## src/rtl/bus_mux_arbiter_pkg.sv

```systemverilog
// Shared types and constants for the 74153 bus-slice round-robin arbiter.
package bus_mux_arbiter_pkg;

    localparam int ARB_N = 4;

    typedef enum logic [1:0] {
        ARB_IDLE    = 2'd0,
        ARB_SELECT  = 2'd1,
        ARB_GRANT   = 2'd2,
        ARB_RELEASE = 2'd3
    } arb_state_e;

    function automatic logic [ARB_N-1:0] onehot4(input logic [1:0] idx);
        return 4'b0001 << idx;
    endfunction

endpackage

```

## src/rtl/bus_mux_arbiter_if.sv

```systemverilog
// Requester/mux-pin bundle; the arbiter takes the master view, requesters the slave view.
interface bus_mux_arbiter_if;
    import bus_mux_arbiter_pkg::*;

    logic [ARB_N-1:0] req;
    logic [ARB_N-1:0] done;
    logic [ARB_N-1:0] grant;
    logic [1:0]       sel;
    logic [1:0]       notIE;
    logic             busy;
    logic             timeout;

    modport master (
        input  req, done,
        output grant, sel, notIE, busy, timeout
    );

    modport slave (
        output req, done,
        input  grant, sel, notIE, busy, timeout
    );
endinterface

```

## src/rtl/bus_mux_arbiter_rr_pick4.sv

```systemverilog
// Round-robin picker: first set req bit scanning last+1, last+2, ... (mod 4).
module rr_pick4
    import bus_mux_arbiter_pkg::*;
(
    input  logic [ARB_N-1:0] req,
    input  logic [1:0]       last,
    output logic             valid,
    output logic [1:0]       idx
);
    // Scan from the farthest offset down so the nearest candidate is written last.
    always_comb begin
        valid = 1'b0;
        idx   = last;
        for (int i = ARB_N; i >= 1; i--) begin
            if (req[last + 2'(i)]) begin
                valid = 1'b1;
                idx   = last + 2'(i);
            end
        end
    end
endmodule

```

## src/rtl/bus_mux_arbiter.sv

```systemverilog
// Round-robin owner of one 74153 sel/enable pair with settle delay before grant.
// Optional forced release after HOLD_MAX grant cycles when ARB_TIMEOUT_EN is defined.
module bus_mux_arbiter
    import bus_mux_arbiter_pkg::*;
#(
    parameter int SETTLE_CYCLES = 2,
    parameter int HOLD_MAX      = 64
) (
    input  logic             clock,
    input  logic             notReset,
    bus_mux_arbiter_if.master bus
);
    if (SETTLE_CYCLES < 1 || SETTLE_CYCLES > 15 || HOLD_MAX < 2 || HOLD_MAX > 255) begin : g_bad_params
        $error("bus_mux_arbiter: SETTLE_CYCLES or HOLD_MAX out of range");
    end

    arb_state_e       state_q;
    logic [ARB_N-1:0] grant_q;
    logic [1:0]       sel_q;
    logic [1:0]       notIE_q;
    logic             busy_q;
    logic [1:0]       last_q;
    logic [3:0]       cnt_q;
    logic             pick_valid_d;
    logic [1:0]       pick_idx_d;
`ifdef ARB_TIMEOUT_EN
    logic [7:0]       hold_q;
    logic             timeout_q;
`endif

    rr_pick4 u_pick (
        .req   (bus.req),
        .last  (last_q),
        .valid (pick_valid_d),
        .idx   (pick_idx_d)
    );

    always_ff @(posedge clock or negedge notReset) begin
        if (!notReset) begin
            state_q   <= ARB_IDLE;
            grant_q   <= '0;
            sel_q     <= 2'd0;
            notIE_q   <= 2'b11;
            busy_q    <= 1'b0;
            last_q    <= 2'd3;
            cnt_q     <= 4'd0;
`ifdef ARB_TIMEOUT_EN
            hold_q    <= 8'd0;
            timeout_q <= 1'b0;
`endif
        end else begin
`ifdef ARB_TIMEOUT_EN
            timeout_q <= 1'b0;
`endif
            case (state_q)
                ARB_IDLE: begin
                    if (pick_valid_d) begin
                        state_q <= ARB_SELECT;
                        sel_q   <= pick_idx_d;
                        cnt_q   <= 4'(SETTLE_CYCLES - 1);
                        busy_q  <= 1'b1;
                    end
                end
                ARB_SELECT: begin
                    // A requester that gives up while the mux settles forfeits without costing a turn.
                    if (!bus.req[sel_q]) begin
                        state_q <= ARB_IDLE;
                        busy_q  <= 1'b0;
                    end else if (cnt_q == 4'd0) begin
                        state_q <= ARB_GRANT;
                        grant_q <= onehot4(sel_q);
                        notIE_q <= 2'b00;
`ifdef ARB_TIMEOUT_EN
                        hold_q  <= 8'd0;
`endif
                    end else begin
                        cnt_q <= cnt_q - 4'd1;
                    end
                end
                ARB_GRANT: begin
                    // grant and notIE fall together so the mux is off before sel can move.
                    if (bus.done[sel_q] || !bus.req[sel_q]) begin
                        state_q <= ARB_RELEASE;
                        grant_q <= '0;
                        notIE_q <= 2'b11;
                        last_q  <= sel_q;
`ifdef ARB_TIMEOUT_EN
                    end else if (hold_q == 8'(HOLD_MAX - 1)) begin
                        state_q   <= ARB_RELEASE;
                        grant_q   <= '0;
                        notIE_q   <= 2'b11;
                        last_q    <= sel_q;
                        timeout_q <= 1'b1;
                    end else begin
                        hold_q <= hold_q + 8'd1;
`endif
                    end
                end
                ARB_RELEASE: begin
                    state_q <= ARB_IDLE;
                    busy_q  <= 1'b0;
                end
                default: state_q <= ARB_IDLE;
            endcase
        end
    end

    assign bus.grant = grant_q;
    assign bus.sel   = sel_q;
    assign bus.notIE = notIE_q;
    assign bus.busy  = busy_q;
`ifdef ARB_TIMEOUT_EN
    assign bus.timeout = timeout_q;
`else
    assign bus.timeout = 1'b0;
`endif

endmodule

```

## src/flat_wrapper.sv

```systemverilog
// flat-port wrapper written by rule: the top's interface ports become plain ports
module bus_mux_arbiter_flat import bus_mux_arbiter_pkg::*;
#(
    parameter int SETTLE_CYCLES = 2,
    parameter int HOLD_MAX      = 64
)
  (clock, notReset, bus_req, bus_done, bus_grant, bus_sel, bus_notIE, bus_busy, bus_timeout);
  bus_mux_arbiter_if bus_i ();
  input  logic clock;
  input  logic notReset;
  input wire logic [$bits(bus_i.req)-1:0] bus_req;
  input wire logic [$bits(bus_i.done)-1:0] bus_done;
  output wire logic [$bits(bus_i.grant)-1:0] bus_grant;
  output wire logic [$bits(bus_i.sel)-1:0] bus_sel;
  output wire logic [$bits(bus_i.notIE)-1:0] bus_notIE;
  output wire logic [$bits(bus_i.busy)-1:0] bus_busy;
  output wire logic [$bits(bus_i.timeout)-1:0] bus_timeout;
  assign bus_i.req = bus_req;
  assign bus_i.done = bus_done;
  assign bus_grant = bus_i.grant;
  assign bus_sel = bus_i.sel;
  assign bus_notIE = bus_i.notIE;
  assign bus_busy = bus_i.busy;
  assign bus_timeout = bus_i.timeout;
  bus_mux_arbiter #(.SETTLE_CYCLES(SETTLE_CYCLES), .HOLD_MAX(HOLD_MAX)) u_core (.clock(clock), .notReset(notReset), .bus(bus_i));
endmodule
```

## config.mk

```make
export PLATFORM = asap7
export DESIGN_NAME = bus_mux_arbiter_flat
export DESIGN_NICKNAME = d
export VERILOG_FILES = /design/src/rtl/bus_mux_arbiter_pkg.sv /design/src/rtl/bus_mux_arbiter_if.sv /design/src/rtl/bus_mux_arbiter_rr_pick4.sv /design/src/rtl/bus_mux_arbiter.sv /design/src/flat_wrapper.sv
export SDC_FILE = /design/constraint.sdc
export NUM_CORES = 1
export LEC_CHECK = 0
export ABC_AREA = 1
export BUFFER_PORTS_ARGS = -buffer_cell BUFx2_ASAP7_75t_R
export CORE_MARGIN = 3
export CORE_UTILIZATION = 53
export CORNER = WC
export DETAILED_ROUTE_END_ITERATION = 8
export GPL_TIMING_DRIVEN = 0
export PLACE_DENSITY = 0.85
export SETUP_SLACK_MARGIN = 10.0
export SYNTH_ARGS = -nofsm -noshare
export SYNTH_HDL_FRONTEND = slang
export SYNTH_SLANG_ARGS = --single-unit
```

## constraint.sdc

```tcl
# times in ps, capacitances in fF
create_clock -name clock -period 880 [get_ports clock]
set_clock_uncertainty 15 [all_clocks]
set_input_delay 264 -clock clock [delete_from_list [all_inputs] [get_ports clock]]
set_output_delay 264 -clock clock [all_outputs]
set_load 10 [all_outputs]
```

==> flow_metrics.tcl, run 1 <==
set metrics [dict create \
    seq_area_frac_synth 0.3390 \
    peakVddDrop_v 0.003851 \
    cts_resized 0 \
    cts.sinks 16 \
    rsz0062_at_grt "no" \
    n_fill_cell 166 \
    drt_iter0_markers 9 \
    crit_chain "BUFx12f > INVx13 > BUFx2" \
    clk_pin_slew_worst_paths_ps 45 \
    grt_pass1_wl_um 567 \
    initial_core_util 0.5734 \
    yosys.area.top_type "DFFASRHQNx1" \
    design.portCount 20 \
    first_pass_iters 4 \
    post-synth-top-count-cell "NAND2x1" \
    rr_startpoint "u_core.bus.sel[0]$_DFFE_PN0P_" \
    grt_max_degree 17 \
    crit_required_ps 601 \
    rows 20 \
    drc 0 \
    drv_cap 0 \
    synth_compound_area_frac 0.2241 \
    final_max_slew_viol_count 0 \
    h-tree-depth 1 \
    powerDensity_mw_per_mm2 7038 \
    critPathArrivalTime_ps 302 \
    slew_headroom 0.6306 \
    startpoint "u_core.bus.sel[0]$_DFFE_PN0P_" \
    period_share 0.6598 \
    synth_common_cells "NAND2x1 (21), DFFASRHQNx1 (16), INVx1 (16)" \
    synthTopCellsByArea "DFFASRHQNx1 (34%), NAND2x1 (10%), OAI21x1 (9.1%)" \
    die_w_um 11.81 \
    synth-simple-area-share 0.2901 \
    synth_warnings 1 \
    setup_tns_ps 0 \
    cts_tree "built" \
    ant_nets 0 \
    diodes 0 \
    holdWs_ps 64.49 \
    hold_start "u_core.cnt_q[3]$_DFFE_PN0P_" \
    cp_slowest_stage_delay_ps 113 \
    vias 1210 \
    synth_comb_area_leader "simple AND/OR/NAND/NOR gates" \
    layout.nets 181 \
    ys_seq_elements 16 \
    synth-main-ff-cell "DFFASRHQNx1" \
    die_y_um 11.81 \
    grt_pass1_vias 1186 \
    postCtsSetupBuffers 0 \
    coreArea_um2 31.20 \
    clock.fmax_ghz 1.722 \
    gp_congestion 0.5129 \
    setup_viol 0 \
    netlist_instances 133 \
    syn_area_per_cell_um2 0.1345 \
    slowest_stage "DFFASRHQNx1" \
    cts_buffers 3 \
    area_growth_pct 19.72 \
    worstMarginPinSlew_ps 118.2 \
    hold_path.class "register to register" \
    synth_area_um2 17.89 \
    grt-ovfl-total 0 \
    start_kind "register" \
    drive_above_1_share 0.3235 \
    synth_top_cell_area_share 0.3390 \
    clockBufferDepth 2 \
    cts-hold-fix-buffers 0 \
    hold_viol_final 0 \
    synth_xor_area_frac 0.03586 \
    dieArea_um2 139.5 \
    postSynth.asyncResetShare 1.000 \
    dp_hpwl_um 288.8 \
    critPathKind "register to output pin" \
    outcome "completed" \
    period_needed_ps 580.6 \
    setup.worst_path.end_class "output pin" \
    io_buffers 18 \
    viasPerCell 5.762 \
    yosysUniqueCellTypes 34 \
    cts_root_buffer "BUFx2" \
    path_max_fanout 9 \
    wire_per_inst_um 1.629 \
    clk_latency_ps 65 \
    track_usage 0.03138 \
    routed_wirelength_um 342 \
    synth-adder-area-share 0 \
    leakagePower_nw 199.3 \
]
==> area by class of cell <==
class                      instances  area (um2)  area share
multi-input combinational         89       9.842      0.4595
sequential                        16       6.065      0.2832
timing repair buffer              18       1.312     0.06127
inverter                          20       1.181     0.05514
tap                               40       1.166     0.05446
tie                               17      0.7436     0.03472
buffer                             6      0.7144     0.03336
clock buffer                       4      0.3937     0.01838
==> layout by cell type (no fill, tap or decap) <==
cell | Yosys | final
OAI22x1 | 3 | 3
OA21x2 | 3 | 3
AND2x2 | 3 | 3
DFFASRHQNx1 | 16 | 16
BUFx6f | 1 | 1
AOI211x1 | 1 | 1
NOR2x2 | 1 | 1
NOR2x1 | 10 | 10
XNOR2x2 | 1 | 1
TIEHIx1 | 1 | 16
AND4x1 | 1 | 1
TIELOx1 | 1 | 1
NAND2x1 | 21 | 21
AND3x1 | 2 | 2
INVx3 | 1 | 1
XOR2x2 | 3 | 3
AND3x2 | 1 | 1
INVx4 | 1 | 1
NAND3x1 | 1 | 1
INVx13 | 1 | 1
AO31x2 | 1 | 1
NAND2x2 | 5 | 5
OAI21x1 | 14 | 14
AOI21x1 | 9 | 9
OR2x2 | 1 | 1
INVx1 | 16 | 16
BUFx12f | 1 | 1
BUFx2 | 3 | 24
OR4x2 | 4 | 4
NOR3x1 | 1 | 1
BUFx8 | 0 | 1
INVx5 | 1 | 1
AO21x1 | 2 | 2
BUFx3 | 1 | 1
OR3x1 | 1 | 1
==> cell families (layout without fill, tap and decap cells) <==
group	Yosys count	after routing
xor+xnor	4	4
buf+inv	26	48
compound gates	33	33
simple gates	52	52
other cells	2	17
flops	16	16
==> routing by layer <==
layer	routed length [um]	GRT usage	vias to the layer above
M7	0	0	-
M6	0	0	0
M5	18	0.01289	0
M4	50	0.02569	13
M3	155	0.05831	63
M2	117	0.05847	653
M1	-	-	481
==> flip-flops by register name, indices dropped and copies added (netlist names) <==
register and flops:
u_core.state_q 2, u_core.bus.sel 2, u_core.last_q 2, u_core.bus.busy 1, u_core.cnt_q 4, u_core.bus.notIE 1
u_core.bus.grant 4
==> metrics by stage <==
step	utilization	std cells	power, W	area (um2)	setup slack [ps]
2_1_floorplan	-	148	0.0001270	18.55	334.3
3_5_place_dp	0.6738	206	0.0001404	21.02	305.6
6_report	0.6864	210	0.0001507	21.42	299.4
5_1_grt	0.6864	210	0.0001568	21.42	290.2
3_3_place_gp	0.6738	206	0.0001383	21.02	310.0
4_1_cts	0.6864	210	0.0001515	21.42	296.0
==> path summary, 6_finish.rpt <==
| kind | to | slack (ps) | cells after the start |
|---|---|---|---|
| worst max-delay path | bus_sel[0] | 299 | 3 |
| worst max register to register | u_core.cnt_q[1]$_DFFE_PN0P_ | 446 | 10 |
| max in group asynchronous | u_core.last_q[0]$_DFFE_PN1P_ | 592 | 1 |
| worst min-delay path | u_core.cnt_q[3]$_DFFE_PN0P_ | 64 | 1 |
| min in group asynchronous | u_core.bus.sel[1]$_DFFE_PN0P_ | 187 | 1 |
| worst min register to register | u_core.cnt_q[3]$_DFFE_PN0P_ | 64 | 1 |
==> report_power, final <==
group | leakage [nW] | total (W) | internal (W) | switching, W
clock network | 6.13 | 0.0000111 | 0.00000572 | 0.00000534
registers | 35.7 | 0.0000317 | 0.0000258 | 0.00000586
logic | 158 | 0.000108 | 0.0000394 | 0.0000684
==> worst max-delay path: cells and delay by family (launching register included) <==
family / cells / cell delay, ps
buffers and inverters: 3 / 120
DFF: 1 / 113
(Power assumes the default switching activity.)
==> run 2, diff against run 1 <==
--- a/config.mk
+++ b/config.mk
@@ -8,11 +8,11 @@
 export ABC_AREA = 1
 export BUFFER_PORTS_ARGS = -buffer_cell BUFx2_ASAP7_75t_R
 export CORE_MARGIN = 3
-export CORE_UTILIZATION = 53
+export CORE_UTILIZATION = 51
 export CORNER = WC
 export DETAILED_ROUTE_END_ITERATION = 8
 export GPL_TIMING_DRIVEN = 0
-export PLACE_DENSITY = 0.85
+export PLACE_DENSITY = 0.86
 export SETUP_SLACK_MARGIN = 10.0
 export SYNTH_ARGS = -nofsm -noshare
 export SYNTH_HDL_FRONTEND = slang
==> constraint.sdc (replaced) <==
# times in ps, capacitances in fF
create_clock -name clock -period 520 [get_ports clock]
set_clock_uncertainty 15 [all_clocks]
set_input_delay 156 -clock clock [delete_from_list [all_inputs] [get_ports clock]]
set_output_delay 156 -clock clock [all_outputs]
set_load 10 [all_outputs]
==> run 2 against run 1 <==
Net effect:
- cell area rose by 0.27%
- power rose by 69%
- cell count rose by 0.95%
- non-clock buffer count did not move
- critical endpoint unchanged
==> flow_metrics.tcl, run 2 (synthesis results as in run 1) <==
set metrics [dict create \
    reg2regPathDepth 8 \
    cts_resized 0 \
    worstHoldEndpoint "u_core.bus.grant[1]$_DFFE_PN0P_" \
    dp_hpwl_um 292.6 \
    fin_area_um2 21.48 \
    drc 0 \
    clk_latency_ps 64 \
    slowest_stage "DFFASRHQNx1" \
    dr_wl_m3_um 161 \
    coreArea_um2 33.37 \
    grt_pass1_wl_um 550 \
    area_growth_pct 20.05 \
    layout.nets 181 \
    clockBufferDepth 2 \
    final_cell_mix "BUFx2 (24), NAND2x1 (21), INVx1 (16), DFFASRHQNx1 (16), TIEHIx1 (16)" \
    grt_pass1_vias 1195 \
    gp_congestion 0.5226 \
    wire_per_inst_um 1.571 \
    h-tree-depth 1 \
    critPathArrivalTime_ps 298 \
    cts_tree "built" \
    die_y_um 11.92 \
    final_max_slew_viol_count 0 \
    grt-ovfl-total 0 \
    setup_tns_ps 0 \
    hold_viol_final 0 \
    rsz0062_at_grt "no" \
    powerDensity_mw_per_mm2 11870 \
    place_area_um2 21.08 \
    m4_length_um 49 \
    crit_chain "BUFx12f > INVx13 > BUFx2" \
    cts.sinks 16 \
    setup.worst_path.end_class "output pin" \
    drt_iter0_markers 31 \
    cts-hold-fix-buffers 0 \
    start_kind "register" \
    wl_m2_um 105 \
    initial_core_util 0.5360 \
    hold_depth 1 \
    die_w_um 11.92 \
    viasPerCell 5.693 \
    period_share 0.9012 \
    cp_top_family "buffers and inverters" \
    drive_above_1_share 0.3235 \
    dieArea_um2 142.1 \
    r2r_setup_slack_ps 90 \
    design.portCount 20 \
    setup_viol 0 \
    hold_start "u_core.bus.grant[1]$_DFFE_PN0P_" \
    outcome "completed" \
    grt_max_degree 17 \
    vias 1207 \
    cts_buffers 3 \
    clock.fmax_ghz 2.134 \
    rr_endpoint "u_core.cnt_q[2]$_DFFE_PN0P_" \
    ant_nets 0 \
    slew_headroom 0.6450 \
    cp_slowest_stage_delay_ps 111 \
    track_usage 0.02990 \
    clk_pin_slew_worst_paths_ps 45 \
    period_needed_ps 468.6 \
    rows 21 \
    path_max_fanout 9 \
    worst_slack_ps 51.38 \
    mostFrequentLayoutCell "BUFx2" \
    postCtsSetupBuffers 0 \
    peakVddDrop_v 0.006528 \
    critPathKind "register to output pin" \
    n_fill_cell 168 \
    hold_path.class "register to register" \
    leakagePower_nw 199.3 \
    diodes 0 \
    crit_required_ps 349 \
    dp_slack_ps 49.63 \
    top_layer "M5" \
    critPathBufInv 3 \
    io_buffers 18 \
    drv_cap 0 \
    first_pass_iters 2 \
    final_util 0.6435 \
    cts_root_buffer "BUFx2" \
    rr_startpoint "u_core.bus.sel[0]$_DFFE_PN0P_" \
    worstMarginPinSlew_ps 113.6 \
    routed_wirelength_um 333 \
]
==> run 2: cell counts in the layout (fill, tap and decap cells not counted) <==
Identical to the previous run, type by type.
==> run 2: power breakdown <==
| part | internal (W) | switching, W |
|---|---|---|
| sequential | 0.0000437 | 0.00000998 |
| combinational | 0.0000667 | 0.000116 |
| clock | 0.00000967 | 0.00000883 |
==> run 2: worst max path at each step <==
stage	start	to	slack, ps	cells after the start
after global placement	bus_req[2]	u_core.cnt_q[2]$_DFFE_PN0P_	57	7
final	u_core.bus.sel[0]$_DFFE_PN0P_	bus_sel[0]	51	3
after floorplan	u_core.bus.notIE[0]$_DFFE_PN1P_	bus_notIE[1]	82	2
after CTS	u_core.bus.sel[0]$_DFFE_PN0P_	bus_sel[0]	49	3
after detailed placement	bus_req[2]	u_core.cnt_q[2]$_DFFE_PN0P_	50	7
after global routing	u_core.bus.sel[0]$_DFFE_PN0P_	bus_sel[0]	43	3
==> run 2: per-stage QoR <==
step	hold slack (ps)	instances	total power, W
3_3_place_gp	64.84	208	0.0002339
5_1_grt	69.01	212	0.0002652
3_5_place_dp	66.61	208	0.0002377
2_1_floorplan	62.25	148	0.0002148
6_report	66.48	212	0.0002548
4_1_cts	66.69	212	0.0002560
==> run 2: layer usage <==
layer,GRT usage,up-vias
M7,0,-
M6,0,0
M5,0.01020,0
M4,0.02498,12
M3,0.05873,61
M2,0.05296,653
M1,-,481
==> run 2: layout make-up <==
class / instances / area, um2 / area share
sequential: 16 / 6.065 / 0.2824
inverter: 20 / 1.181 / 0.05499
multi-input combinational: 89 / 9.842 / 0.4582
buffer: 6 / 0.7144 / 0.03327
tap: 42 / 1.225 / 0.05703
tie: 17 / 0.7436 / 0.03462
clock buffer: 4 / 0.3937 / 0.01833
timing repair buffer: 18 / 1.312 / 0.06110
